===== config.mk =====
export PLATFORM = asap7
export DESIGN_NAME = reset_button_conditioner_flat
export DESIGN_NICKNAME = d
export VERILOG_FILES = /design/src/rtl/reset_button_conditioner_if.sv /design/src/rtl/reset_button_conditioner.sv /design/src/flat_wrapper.sv
export SDC_FILE = /design/constraint.sdc
export NUM_CORES = 1
export LEC_CHECK = 0
export BUFFER_PORTS_ARGS = -buffer_cell BUFx2_ASAP7_75t_R
export CORE_ASPECT_RATIO = 2
export CORE_UTILIZATION = 60
export CORNER = BC
export CTS_BUF_LIST = BUFx8_ASAP7_75t_R BUFx16f_ASAP7_75t_R
export DETAILED_ROUTE_END_ITERATION = 8
export GPL_TIMING_DRIVEN = 0
export PLACE_DENSITY = 0.85
export SLEW_MARGIN = 10
export SYNTH_ARGS = -nofsm -noshare
export SYNTH_HDL_FRONTEND = slang
export SYNTH_SLANG_ARGS = --single-unit
export TNS_END_PERCENT = 5

===== constraint.sdc =====
# times in ps, capacitances in fF
create_clock -name clk -period 190 [get_ports clk]
set_clock_uncertainty 5 [all_clocks]
set_input_delay 19 -clock clk [delete_from_list [all_inputs] [get_ports clk]]
set_output_delay 19 -clock clk [all_outputs]
set_load 2 [all_outputs]

===== src/rtl/reset_button_conditioner_if.sv =====
// Board-side signal bundle for reset_button_conditioner.
// sw_reset_req exists only when SOFT_RESET_EN is defined.
interface reset_button_conditioner_if #(
  parameter int NUM_INPUTS = 1
);
  logic [NUM_INPUTS-1:0] btn_in;
  logic [NUM_INPUTS-1:0] btn_level;
  logic [NUM_INPUTS-1:0] btn_press;
  logic [NUM_INPUTS-1:0] btn_release;
  logic                  soc_reset;
  logic                  soc_reset_n;
`ifdef SOFT_RESET_EN
  logic                  sw_reset_req;

  modport master (output btn_in, sw_reset_req,
                  input  btn_level, btn_press, btn_release, soc_reset, soc_reset_n);
  modport slave  (input  btn_in, sw_reset_req,
                  output btn_level, btn_press, btn_release, soc_reset, soc_reset_n);
`else
  modport master (output btn_in,
                  input  btn_level, btn_press, btn_release, soc_reset, soc_reset_n);
  modport slave  (input  btn_in,
                  output btn_level, btn_press, btn_release, soc_reset, soc_reset_n);
`endif
endinterface


===== src/rtl/reset_button_conditioner.sv =====
// Button synchroniser/debouncer array plus power-on / button-driven SOC reset FSM.
// Optional SOFT_RESET_EN adds a software reset request path from RUN.
module rbc_debounce_lane #(
  parameter int DEBOUNCE_CYCLES = 2,
  parameter bit ACTIVE_LOW      = 1'b0
) (
  input  logic clk,
  input  logic reset,
  input  logic pin,
  output logic level,
  output logic press,
  output logic rel
);
  localparam int             CW      = $clog2(DEBOUNCE_CYCLES);
  localparam logic [CW-1:0]  CNT_MAX = CW'(DEBOUNCE_CYCLES - 1);

  logic [1:0]    sync;
  logic [CW-1:0] cnt;

  always_ff @(posedge clk) begin
    if (!reset) begin
      sync  <= '0;
      cnt   <= '0;
      level <= 1'b0;
      press <= 1'b0;
      rel   <= 1'b0;
    end else begin
      sync  <= {sync[0], pin ^ ACTIVE_LOW};
      press <= 1'b0;
      rel   <= 1'b0;
      if (sync[1] == level) begin
        cnt <= '0;
      end else if (cnt == CNT_MAX) begin
        // Level, pulse and counter clear all land on the same edge.
        level <= ~level;
        cnt   <= '0;
        press <= ~level;
        rel   <= level;
      end else begin
        cnt <= cnt + 1'b1;
      end
    end
  end
endmodule

module reset_button_conditioner #(
  parameter int CLOCK_FREQ       = 25000000,
  parameter int NUM_INPUTS       = 1,
  parameter int DEBOUNCE_CYCLES  = 250000,
  parameter int POR_CYCLES       = 1024,
  parameter int STRETCH_CYCLES   = 16,
  parameter int RESET_INPUT      = 0,
  parameter int INPUT_ACTIVE_LOW = 0
) (
  input logic                       clk,
  input logic                       reset,
  reset_button_conditioner_if.slave bus
);
  localparam int PW = $clog2(POR_CYCLES + 1);
  localparam int SW = $clog2(STRETCH_CYCLES + 1);

  if (NUM_INPUTS < 1 || NUM_INPUTS > 8) begin : g_bad_n
    $error("NUM_INPUTS must be 1..8");
  end
  if (DEBOUNCE_CYCLES < 2) begin : g_bad_db
    $error("DEBOUNCE_CYCLES must be >= 2");
  end
  if (POR_CYCLES < 1 || STRETCH_CYCLES < 1) begin : g_bad_cyc
    $error("POR_CYCLES and STRETCH_CYCLES must be >= 1");
  end
  if (RESET_INPUT < 0 || RESET_INPUT >= NUM_INPUTS) begin : g_bad_ri
    $error("RESET_INPUT must index an existing channel");
  end

  typedef enum logic [1:0] {ST_POR, ST_RUN, ST_HOLD, ST_STRETCH} state_t;

  logic [NUM_INPUTS-1:0] pin_raw, lvl, prs, rls;

  assign pin_raw = bus.btn_in;

  rbc_debounce_lane #(
    .DEBOUNCE_CYCLES (DEBOUNCE_CYCLES),
    .ACTIVE_LOW      (INPUT_ACTIVE_LOW != 0)
  ) u_lane [NUM_INPUTS-1:0] (
    .clk   (clk),
    .reset (reset),
    .pin   (pin_raw),
    .level (lvl),
    .press (prs),
    .rel   (rls)
  );

  assign bus.btn_level   = lvl;
  assign bus.btn_press   = prs;
  assign bus.btn_release = rls;

  state_t        state, state_nxt;
  logic [PW-1:0] por_cnt, por_cnt_nxt;
  logic [SW-1:0] str_cnt, str_cnt_nxt;
  logic          soc_q;
  logic          sw_req;

`ifdef SOFT_RESET_EN
  assign sw_req = bus.sw_reset_req;
`else
  assign sw_req = 1'b0;
`endif

  always_ff @(posedge clk) begin
    if (!reset) begin
      state   <= ST_POR;
      por_cnt <= '0;
      str_cnt <= '0;
      soc_q   <= 1'b1;
    end else begin
      state   <= state_nxt;
      por_cnt <= por_cnt_nxt;
      str_cnt <= str_cnt_nxt;
      // Registered from next state so the SOC never sees a combinational glitch.
      soc_q   <= (state_nxt != ST_RUN);
    end
  end

  always_comb begin
    state_nxt   = state;
    por_cnt_nxt = por_cnt;
    str_cnt_nxt = str_cnt;
    unique case (state)
      ST_POR: begin
        if (por_cnt == PW'(POR_CYCLES)) state_nxt = lvl[RESET_INPUT] ? ST_HOLD : ST_RUN;
        else                            por_cnt_nxt = por_cnt + 1'b1;
      end
      ST_RUN: begin
        if (prs[RESET_INPUT]) begin
          state_nxt = ST_HOLD;
        end else if (sw_req) begin
          state_nxt   = ST_STRETCH;
          str_cnt_nxt = '0;
        end
      end
      ST_HOLD: begin
        if (rls[RESET_INPUT]) begin
          state_nxt   = ST_STRETCH;
          str_cnt_nxt = '0;
        end
      end
      ST_STRETCH: begin
        if (prs[RESET_INPUT])                        state_nxt = ST_HOLD;
        else if (str_cnt == SW'(STRETCH_CYCLES - 1)) state_nxt = ST_RUN;
        else                                         str_cnt_nxt = str_cnt + 1'b1;
      end
      default: state_nxt = ST_POR;
    endcase
  end

  assign bus.soc_reset   = soc_q;
  assign bus.soc_reset_n = ~soc_q;

  a_press_rel_excl: assert property (@(posedge clk) disable iff (!reset) !(|(prs & rls)))
    else $error("press/release overlap (clock %0d Hz)", CLOCK_FREQ);
endmodule


===== src/flat_wrapper.sv =====
// flat-port wrapper written by rule: the top's interface ports become plain ports
module reset_button_conditioner_flat 
#(
  parameter int CLOCK_FREQ       = 25000000,
  parameter int NUM_INPUTS       = 1,
  parameter int DEBOUNCE_CYCLES  = 250000,
  parameter int POR_CYCLES       = 1024,
  parameter int STRETCH_CYCLES   = 16,
  parameter int RESET_INPUT      = 0,
  parameter int INPUT_ACTIVE_LOW = 0
)
  (clk, reset, bus_btn_in, bus_btn_level, bus_btn_press, bus_btn_release, bus_soc_reset, bus_soc_reset_n);
  reset_button_conditioner_if #(.NUM_INPUTS(NUM_INPUTS)) bus_i ();
  input logic clk;
  input logic reset;
  input wire logic [$bits(bus_i.btn_in)-1:0] bus_btn_in;
  output wire logic [$bits(bus_i.btn_level)-1:0] bus_btn_level;
  output wire logic [$bits(bus_i.btn_press)-1:0] bus_btn_press;
  output wire logic [$bits(bus_i.btn_release)-1:0] bus_btn_release;
  output wire logic [$bits(bus_i.soc_reset)-1:0] bus_soc_reset;
  output wire logic [$bits(bus_i.soc_reset_n)-1:0] bus_soc_reset_n;
  assign bus_i.btn_in = bus_btn_in;
  assign bus_btn_level = bus_i.btn_level;
  assign bus_btn_press = bus_i.btn_press;
  assign bus_btn_release = bus_i.btn_release;
  assign bus_soc_reset = bus_i.soc_reset;
  assign bus_soc_reset_n = bus_i.soc_reset_n;
  reset_button_conditioner #(.CLOCK_FREQ(CLOCK_FREQ), .NUM_INPUTS(NUM_INPUTS), .DEBOUNCE_CYCLES(DEBOUNCE_CYCLES), .POR_CYCLES(POR_CYCLES), .STRETCH_CYCLES(STRETCH_CYCLES), .RESET_INPUT(RESET_INPUT), .INPUT_ACTIVE_LOW(INPUT_ACTIVE_LOW)) u_core (.clk(clk), .reset(reset), .bus(bus_i));
endmodule

==> results of run 1 <==
## flip-flops by register name, summed over array words and instances, names as in the netlist, 2 cells and up
register / flops
u_core.por_cnt: 11
u_core.str_cnt: 5
u_core.u_lane.cnt: 18
u_core.state: 2
u_core.u_lane.sync: 2
## through the flow
stage / std cells / util (%) / cell area [sq um] / hold slack, ps
floorplan: 233 / - / 30.8 / 16.2
global placement: 314 / 66.7 / 33.4 / 27.8
detailed placement: 314 / 66.7 / 33.4 / 28.0
CTS: 323 / 68.9 / 34.6 / 0.449
global route: 324 / 69.1 / 34.7 / 0.291
finish: 324 / 69.1 / 34.7 / 0.805
## cell usage in the layout (no fill, tap or decap), drive strengths merged
cell type	n
OA31	1
AOI21	1
OR2	3
AOI221	1
OAI21	9
INV	28
OR3	20
AND2	11
OA21	3
NAND2	20
DFFHQN	42
AND5	6
XNOR2	2
OA211	10
AO21	6
XOR2	3
OAI22	1
OR4	10
AO31	2
NOR2	3
AND4	4
AND3	27
AO22	1
OA221	1
NOR3	4
BUF	25
AOI211	1
OR5	5
## area by class of cell
type                    count  area [sq um]  share of cell area, %
repair buffers              9         0.671                   1.93
well taps                  74          2.16                   6.22
flip-flops and latches     42          12.3                   35.4
inverters                  25          1.09                   3.15
clock inverters             3         0.160                  0.463
clock buffers               5         0.875                   2.52
plain buffers              11          1.08                   3.11
multi-input cells         155          16.4                   47.2
## report_power, final
| group | switching [uW] | internal, uW |
|---|---|---|
| Clock | 114 | 124 |
| Combinational | 9.96 | 8.93 |
| Sequential | 3.13 | 337 |
| Total | 127 | 470 |
## synth_stat cells, types with 2 or more instances
| cell | count |
|---|---|
| AND2x2 | 11 |
| AND3x1 | 25 |
| AND3x2 | 2 |
| AND4x1 | 4 |
| AND5x1 | 6 |
| AO21x1 | 6 |
| AO31x2 | 2 |
| BUFx2 | 4 |
| BUFx3 | 4 |
| BUFx6f | 3 |
| DFFHQNx1 | 42 |
| INVx1 | 25 |
| NAND2x1 | 20 |
| NOR2x1 | 3 |
| NOR3x1 | 4 |
| OA211x2 | 10 |
| OA21x2 | 3 |
| OAI21x1 | 9 |
| OR2x2 | 2 |
| OR3x1 | 19 |
| OR4x1 | 7 |
| OR4x2 | 3 |
| OR5x1 | 5 |
| XNOR2x2 | 2 |
| XOR2x2 | 3 |
## path summary, 6_finish.rpt
| check | end | slack (ps) | cells after the start |
|---|---|---|---|
| setup / recovery | u_core.u_lane[0].cnt[17]$_SDFF_PP0_ | 1 | 6 |
| hold / removal | u_core.u_lane[0].sync[0]$_SDFF_PN0_ | 0.8 | 3 |
| setup reg to reg | u_core.u_lane[0].cnt[17]$_SDFF_PP0_ | 1 | 6 |
| hold reg to reg | u_core.u_lane[0].sync[1]$_SDFF_PN0_ | 29 | 1 |
## worst min-delay path: cells and delay by family
kind,cells,cell delay (ps)
simple gates,1,12
buf+inv,2,22
## cell families after synthesis
family,share of synthesized area (%)
simple gates,35.1
flops,39.8
compound gates,15.4
xor+xnor,2.61
buf+inv,7.06
## routing by layer
layer  wire [um]  GRT usage, %
M3           300          19.0
M7             0             0
M4            20          2.09
M5            12          2.59
M2           165          13.1
M6             0             0
## repair_timing
action / in CTS / in global routing
endpoints found under the hold margin: 1 / 0
hold buffers: 1 / 0
resized for setup: 1 / 1
setup buffers: 0 / 1
setup endpoints to repair: 1 / 2
==> flow_metrics.py, run 1 <==
metrics = {
    "cts": {
        "cts_tree": "built",
        "clk_latency_ps": 37,
        "path_clk_slew_ps": 12,
        "cts-buffers-inserted": 5,
        "htreeDepth": 2,
        "clockRootBuffer": "BUFx8",
        "cts.sinks": 42,
        "clk_path_buf_depth": 2,
    },
    "synthesis": {
        "synthArstFlopShare_pct": 0,
        "synthFlopType": "DFFHQNx1",
        "yosys_warnings": 1,
        "synth_fp_nets": 236,
        "yosys-top-cells-area": "DFFHQNx1 40%, AND3x1 7.1%, NAND2x1 5.7%",
        "synth-seq-area-share_pct": 39.8,
        "synth_seq_cells": 42,
        "synthDistinctLibCells": 34,
        "syn_inst": 233,
        "synth_top_cell_by_area": "DFFHQNx1",
        "yosysTopAreaCellShare_pct": 39.8,
        "synth_area_sq_um": 30.8,
        "avgSynthCellArea_sq_um": 0.132,
    },
    "die": {
        "rows": 37,
        "die_h_um": 12.1,
        "initial_core_util_pct": 61.3,
        "io-pin-count": 8,
        "die_area_sq_um": 85.7,
        "core_sq_um": 50.2,
        "die_w_um": 7.06,
    },
    "finish": {
        "nFillCells": 276,
        "diodes": 0,
        "final_nets": 252,
        "drive_gt1_share_pct": 28.0,
        "area_delta_synth_final_pct": 12.6,
    },
    "sta": {
        "slew_violations": 0,
        "rsz0062_at_grt": "yes",
        "finalHoldViolations": 0,
        "period_share_pct": 99.3,
        "worstMarginPinSlew_ps": 49.8,
        "fin_tns_setup_ps": 0,
        "clock.fmax_mhz": 5300,
        "post-route-min-period_ps": 189,
        "maxSlewHeadroom_pct": 84.4,
        "fin_ws_ps": 1.33,
        "setup-violations-final": 0,
    },
    "critical_path": {
        "crit_chain": "OR4x1 > BUFx6f > OR3x1 > BUFx6f > OR4x1 > AND3x2",
        "crit_start": "u_core.u_lane[0].cnt[0]$_SDFF_PP0_",
        "critPathTopFamily": "simple AND/OR/NAND/NOR gates",
        "critPathCaptureType": "flip-flop",
        "crit_type": "reg -> reg",
        "critPathBufInv": 2,
        "start_kind": "flip-flop",
        "cp.arrival_ps": 216,
        "r2r_start": "u_core.u_lane[0].cnt[0]$_SDFF_PP0_",
        "slowest_stage": "DFFHQNx2",
        "crit_fanout": 10,
        "critPathMaxStageDelay_ps": 52,
        "crit_required_ps": 217,
    },
    "power_and_ir_drop": {
        "total_power_uw": 597,
        "p_leak_uw": 0.0217,
        "max-vdd-ir-drop_mv": 8.87,
        "p_per_area_mw_per_mm2": 17200,
    },
    "place": {
        "hpwl_um": 379,
        "dp_slack_ps": 0.0897,
        "gp_congestion": 0.529,
        "port-buffer-count": 7,
    },
    "routing": {
        "drt-initial-drc-count": 41,
        "first_pass_iters": 3,
        "antenna_left": 0,
        "wl_um": 499,
        "vias_per_cell": 6.40,
        "vias": 2072,
        "wl_per_cell_um": 1.54,
        "route.detailed.drc": 0,
    },
    "grt": {
        "grt_max_degree": 13,
        "grt_pass1_vias": 2139,
        "grt_overflow": 0,
        "grt.total_usage_pct": 7.72,
        "grt_pass1_wl_um": 876,
    },
    "job": {
        "drv_cap": 0,
    },
    "hold_path": {
        "hp-start": "bus_btn_in",
        "hold_class": "in -> reg",
    },
    "outcome": {
        "outcome": "finished clean",
    },
}
No activity file was read; power rests on OpenSTA's default activity.
==> run 2: changes to the inputs <==
Settings changed: CORE_ASPECT_RATIO 2 to 1.2, GPL_TIMING_DRIVEN 0 to unset, SYNTH_HIERARCHICAL set to 1, SYNTH_MINIMUM_KEEP_SIZE set to 0.
==> run 2 against run 1 <==
- die area decreased by 4.0%
- sequential cell count unchanged
- largest cell class unchanged
- worst hold slack improved by 0.11 ps
- power increased by 1.3%
- highest routed layer unchanged
- critical path type unchanged
- synthesized cell count decreased by 8.6%
- wire length decreased by 12%
==> flow_metrics.py, run 2 <==
metrics = {
    "die": {
        "die_w_um": 8.45,
        "core_sq_um": 48.2,
        "initial_core_util_pct": 62.1,
        "io-pin-count": 8,
        "rows": 28,
        "die_area_sq_um": 82.2,
        "die_h_um": 9.74,
    },
    "finish": {
        "multiInputGateArea_sq_um": 15.5,
        "diodes": 0,
        "final_cell_mix": "42 x DFFHQNx1, 24 x BUFx3, 20 x INVx1",
        "fin_cells": 298,
        "seq_area_sq_um": 12.2,
        "final_nets": 244,
        "largest_reg_flops": 18,
        "regMostFlops": "u_core/u_lane/cnt",
        "nFillCells": 249,
        "final_common_cell": "DFFHQNx1",
        "layout_top_registers": "u_core/u_lane/cnt (18), u_core/por_cnt (11), u_core/str_cnt (5)",
        "area_delta_synth_final_pct": 13.7,
        "drive_gt1_share_pct": 33.5,
    },
    "synthesis": {
        "synthArstFlopShare_pct": 0,
        "yosys_warnings": 34,
        "avgSynthCellArea_sq_um": 0.140,
        "yosys-top-cells-area": "DFFHQNx1 41%, OAI21x1 6.2%, AND3x1 5.3%",
        "synthDistinctLibCells": 34,
        "synthFlopType": "DFFHQNx1",
        "yosysMostFrequentCell": "DFFHQNx1",
        "yosysTopAreaCellShare_pct": 40.9,
        "synth_fp_nets": 216,
        "synth_top_cell_by_area": "DFFHQNx1",
        "synth_commonest_cells": "42 x DFFHQNx1, 19 x INVx1, 18 x AND3x1, 16 x OAI21x1, 14 x AND2x2",
        "synth_seq_cells": 42,
        "syn_inst": 213,
        "synth_area_sq_um": 29.9,
        "synth-seq-area-share_pct": 40.9,
    },
    "routing": {
        "wl_um": 441,
        "wl_per_cell_um": 1.48,
        "vias_per_cell": 6.51,
        "vias": 1939,
        "antenna_left": 0,
        "route.detailed.drc": 0,
        "drt-initial-drc-count": 37,
        "first_pass_iters": 4,
    },
    "critical_path": {
        "crit_type": "reg -> reg",
        "critPathCaptureType": "flip-flop",
        "crit_required_ps": 218,
        "start_kind": "flip-flop",
        "cp.arrival_ps": 208,
        "crit_fanout": 11,
    },
    "sta": {
        "fin_tns_setup_ps": 0,
        "post-route-min-period_ps": 180,
        "setup-violations-final": 0,
        "fin_ws_ps": 9.90,
        "worstMarginPinSlew_ps": 55.4,
        "maxSlewHeadroom_pct": 82.7,
        "finalHoldViolations": 0,
        "period_share_pct": 94.8,
        "clock.fmax_mhz": 5550,
        "slew_violations": 0,
        "rsz0062_at_grt": "no",
    },
    "grt": {
        "grt.total_usage_pct": 7.18,
        "grtUsagem2_pct": 15.2,
        "grt_overflow": 0,
        "m3_usage_pct": 15.3,
        "grt.busiest_layer": "M3",
        "grt_max_degree": 14,
        "grt_pass1_vias": 1867,
        "grt_pass1_wl_um": 774,
        "grtUsagem4_pct": 1.93,
    },
    "cts": {
        "cts-buffers-inserted": 5,
        "clockRootBuffer": "BUFx8",
        "ctsResizeCount": 0,
        "clk_path_buf_depth": 2,
        "path_clk_slew_ps": 13,
        "htreeDepth": 2,
        "cts_tree": "built",
        "clk_latency_ps": 36,
        "cts.sinks": 42,
    },
    "place": {
        "gp_congestion": 0.532,
        "post-place-cells": 289,
        "hpwl_um": 342,
        "port-buffer-count": 7,
        "dp_slack_ps": 8.87,
    },
    "job": {
        "drv_cap": 0,
    },
    "power_and_ir_drop": {
        "max-vdd-ir-drop_mv": 4.85,
        "p_per_area_mw_per_mm2": 17800,
        "total_power_uw": 605,
        "p_leak_uw": 0.0220,
    },
    "hold_path": {
        "hold_class": "in -> reg",
    },
    "outcome": {
        "outcome": "finished clean",
    },
}
-- run 2: cell types whose count changed in the layout (fill, tap and decap cells not counted), sizes merged, moves of 5 or more --
cell   change
BUF       +12
AND3       -9
NAND2      -8
OAI21      +7
INV        -6
OR3        -6
AND5       -5
-- run 2: metal layers --
layer | vias to the layer above | wire, um
M7 | - | 0
M6 | 0 | 0
M5 | 0 | 10
M4 | 10 | 23
M3 | 76 | 243
M2 | 1040 | 163
M1 | 813 | -
-- run 2: area by class of cell --
class	count	share of cell area (%)
multi-input cells	141	45.7
flip-flops and latches	42	36.0
repair buffers	32	7.89
well taps	56	4.80
clock buffers	5	2.57
inverters	19	2.44
clock inverters	3	0.600
-- run 2: cells by family (layout without fill, tap and decap cells) --
kind of cell	count (synthesis)	in the layout	share of synthesized area, %
AOI/OAI and AO/OA	42	42	18.0
xor gates and xnor gates	7	7	3.75
buffers and inverters	30	59	7.12
DFF	42	42	40.9
and+or+nand+nor	92	92	30.2
-- run 2: metrics by stage --
| step | instance area, sq um | util [%] | hold slack, ps |
|---|---|---|---|
| after floorplan | 29.9 | - | 16.2 |
| after global placement | 32.9 | 68.2 | 27.8 |
| after detailed placement | 32.9 | 68.2 | 28.0 |
| after CTS | 34.0 | 70.6 | 0.430 |
| after global routing | 34.0 | 70.6 | 0.551 |
| final | 34.0 | 70.6 | 0.920 |
-- run 2: path summary, 6_finish.rpt --
check | startpoint | endpoint | slack, ps | cells after the start
setup / recovery | u_core/u_lane[0]/cnt[14]$_SDFF_PP0_ | u_core/u_lane[0]/cnt[4]$_SDFF_PP0_ | 10 | 5
setup reg to reg | u_core/u_lane[0]/cnt[14]$_SDFF_PP0_ | u_core/u_lane[0]/cnt[4]$_SDFF_PP0_ | 10 | 5
hold / removal | reset | u_core/str_cnt[4]$_SDFFE_PN0P_ | 0.9 | 2
hold reg to reg | u_core/u_lane[0]/level$_SDFFE_PN0P_ | u_core/u_lane[0]/press$_SDFF_PP0_ | 36 | 1
-- run 2: power breakdown --
group | total, uW | internal, uW | switching, uW
Clock | 243 | 126 | 117
Sequential | 338 | 337 | 1.71
Combinational | 23.3 | 12.3 | 10.9
-- run 2: critical path, cell delays in order, from the launching register on --
cell and delay, ps:
DFFHQNx1 38, OR3x1 27, OR4x1 37, OA31x2 30, BUFx3 22, AND2x2 16
-- run 2: timing repair --
| item | 4_1_cts | 5_1_grt |
|---|---|---|
| hold endpoints to repair | 1 | 0 |
| hold buffers | 1 | 0 |
| setup buffers | 0 | 0 |
==> run 3: changes to the inputs <==
Settings changed: ABC_AREA set to 1, CELL_PAD_IN_SITES_DETAIL_PLACEMENT set to 0, CELL_PAD_IN_SITES_GLOBAL_PLACEMENT set to 1, CORE_UTILIZATION 60 to 50, CTS_CLUSTER_DIAMETER set to 5, PLACE_DENSITY 0.85 to 0.86.
==> run 3 against run 2 <==
- register-to-register slack hardly changed
- synthesized cell count up 31%
- global-route usage shrank 1.3 points
- sequential cell count unchanged
==> flow_metrics.py, run 3 <==
metrics = {
    "grt": {
        "grt.busiest_layer": "M3",
        "m3_usage_pct": 13.4,
        "grt_pass1_vias": 2196,
        "grt_overflow": 0,
        "grt_max_degree": 15,
        "grt.total_usage_pct": 5.91,
        "grtUsagem2_pct": 11.6,
        "grt_pass1_wl_um": 895,
        "grtUsagem4_pct": 1.47,
    },
    "critical_path": {
        "crit_required_ps": 209,
        "start_kind": "flip-flop",
        "crit_fanout": 10,
        "crit_type": "reg -> reg",
        "critPathCaptureType": "flip-flop",
        "cp.arrival_ps": 198,
    },
    "place": {
        "hpwl_um": 401,
        "gp_congestion": 0.538,
        "port-buffer-count": 7,
        "dp_slack_ps": 11.1,
    },
    "finish": {
        "final_util_pct": 58.8,
        "nFillCells": 391,
        "final_common_cell": "DFFHQNx1",
        "layout_top_registers": "u_core/u_lane/cnt (18), u_core/por_cnt (11), u_core/str_cnt (5)",
        "diodes": 0,
        "drive_gt1_share_pct": 27.2,
        "area_delta_synth_final_pct": 14.0,
        "largest_reg_flops": 18,
        "regMostFlops": "u_core/u_lane/cnt",
        "final_cell_mix": "42 x DFFHQNx1, 37 x NOR2x1, 30 x AOI21x1",
        "final_nets": 315,
    },
    "synthesis": {
        "synthXorXnorAreaFrac_pct": 6.92,
        "avgSynthCellArea_sq_um": 0.132,
        "yosys-top-cells-area": "DFFHQNx1 33%, AOI21x1 9.4%, NOR2x1 8.7%",
        "synth_comb_area_leader": "simple AND/OR/NAND/NOR gates",
        "yosys_warnings": 34,
        "synth_compound_area_share_pct": 18.5,
        "synth-seq-area-share_pct": 33.0,
        "yosysMostFrequentCell": "DFFHQNx1",
        "synth_fp_nets": 283,
        "synthDistinctLibCells": 27,
        "synth_commonest_cells": "42 x DFFHQNx1, 37 x NOR2x1, 30 x AOI21x1, 29 x INVx1, 23 x AO21x1",
        "synthSimpleGateAreaFrac_pct": 35.7,
        "synth_seq_cells": 42,
        "synthFlopType": "DFFHQNx1",
        "synthAdderAreaFrac_pct": 0,
        "syn_inst": 280,
        "synth_top_cell_by_area": "DFFHQNx1",
        "yosysTopAreaCellShare_pct": 33.0,
        "synthArstFlopShare_pct": 0,
        "synth_area_sq_um": 37.1,
    },
    "hold_path": {
        "hold_class": "in -> reg",
    },
    "sta": {
        "finalHoldViolations": 0,
        "period_share_pct": 94.1,
        "worstMarginPinSlew_ps": 90.7,
        "fin_ws_ps": 11.1,
        "setup-violations-final": 0,
        "fin_tns_setup_ps": 0,
        "fin_hold_ws_ps": 4.10,
        "post-route-min-period_ps": 179,
        "clock.fmax_mhz": 5590,
        "slew_violations": 0,
        "rsz0062_at_grt": "no",
        "maxSlewHeadroom_pct": 71.6,
    },
    "routing": {
        "wl_um": 509,
        "first_pass_iters": 4,
        "vias_per_cell": 5.80,
        "antenna_left": 0,
        "vias": 2209,
        "drt-initial-drc-count": 58,
        "wl_per_cell_um": 1.34,
        "route.detailed.drc": 0,
    },
    "power_and_ir_drop": {
        "p_per_area_mw_per_mm2": 16900,
        "p_leak_uw": 0.0266,
        "max-vdd-ir-drop_mv": 5.18,
        "total_power_uw": 714,
    },
    "die": {
        "io-pin-count": 8,
        "core_sq_um": 71.9,
        "die_h_um": 11.4,
        "rows": 34,
        "die_w_um": 9.86,
        "initial_core_util_pct": 51.6,
        "die_area_sq_um": 113,
    },
    "cts": {
        "cts-hold-fix-buffers": 4,
        "cts-buffers-inserted": 5,
        "cts.sinks": 42,
        "htreeDepth": 2,
        "ctsResizeCount": 0,
        "path_clk_slew_ps": 14,
        "cts_setup_buffers": 0,
        "clockRootBuffer": "BUFx8",
        "clk_latency_ps": 38,
        "clk_path_buf_depth": 2,
        "cts_tree": "built",
    },
    "job": {
        "drv_cap": 0,
    },
    "outcome": {
        "outcome": "finished clean",
    },
}
[run 3: changes by cell type in the layout (fill, tap and decap cells not counted), sizes merged, moves of 14 or more]
cell and delta:
OR3 -14, NOR2 +41, AO21 +20, AOI21 +28
INV +14, NAND3 +16
[run 3: worst max-delay path, stage by stage, from the launching register on]
cell	delay (ps)
DFFHQNx1	48
NAND2x1	17
INVx2	8
AND2x4	16
AND2x4	14
AOI21x1	14
BUFx6f	20
OAI21x1	11
AOI21x1	9
[run 3: cells by family (layout without fill, tap and decap cells)]
kind of cell	count (synthesis)	in the layout
buffers and inverters	38	71
XOR/XNOR	16	16
flip-flops	42	42
AO/OA/AOI/OAI	65	65
AND/OR/NAND/NOR	119	119
[run 3: worst paths after layout]
path | start | endpoint | slack [ps] | depth (start not counted)
setup / recovery | u_core/por_cnt[0]$_SDFFE_PN0P_ | u_core/por_cnt[9]$_SDFFE_PN0P_ | 11 | 8
hold / removal | reset | u_core/u_lane[0]/level$_SDFFE_PN0P_ | 4 | 4
setup reg to reg | u_core/por_cnt[0]$_SDFFE_PN0P_ | u_core/por_cnt[9]$_SDFFE_PN0P_ | 11 | 8
hold reg to reg | u_core/u_lane[0]/sync[0]$_SDFF_PN0_ | u_core/u_lane[0]/sync[1]$_SDFF_PN0_ | 28 | 1
[run 3: cell type report]
cell class	count	area [sq um]	share of cell area (%)
clock inverters	2	0.160	0.379
inverters	34	1.59	3.76
flip-flops and latches	42	12.2	29.0
well taps	68	1.98	4.69
clock buffers	6	1.20	2.83
repair buffers	29	2.43	5.76
multi-input cells	200	22.7	53.6
[run 3: power breakdown]
group	switching (uW)	internal (uW)	leakage, uW
Sequential	7.24	341	0.00687
Combinational	37.0	28.7	0.0185
Clock	127	173	0.00120
[run 3: layer usage]
| layer | up-vias | routed length, um |
|---|---|---|
| M1 | 973 | - |
| M2 | 1180 | 195 |
| M3 | 45 | 281 |
| M4 | 11 | 19 |
| M5 | 0 | 12 |
| M6 | 0 | 0 |
| M7 | - | 0 |
[run 3: through the flow]
stage | cell area (sq um) | cells
2_1_floorplan | 37.1 | 280
3_3_place_gp | 40.6 | 369
3_5_place_dp | 40.6 | 369
4_1_cts | 42.3 | 381
5_1_grt | 42.3 | 381
6_report | 42.3 | 381
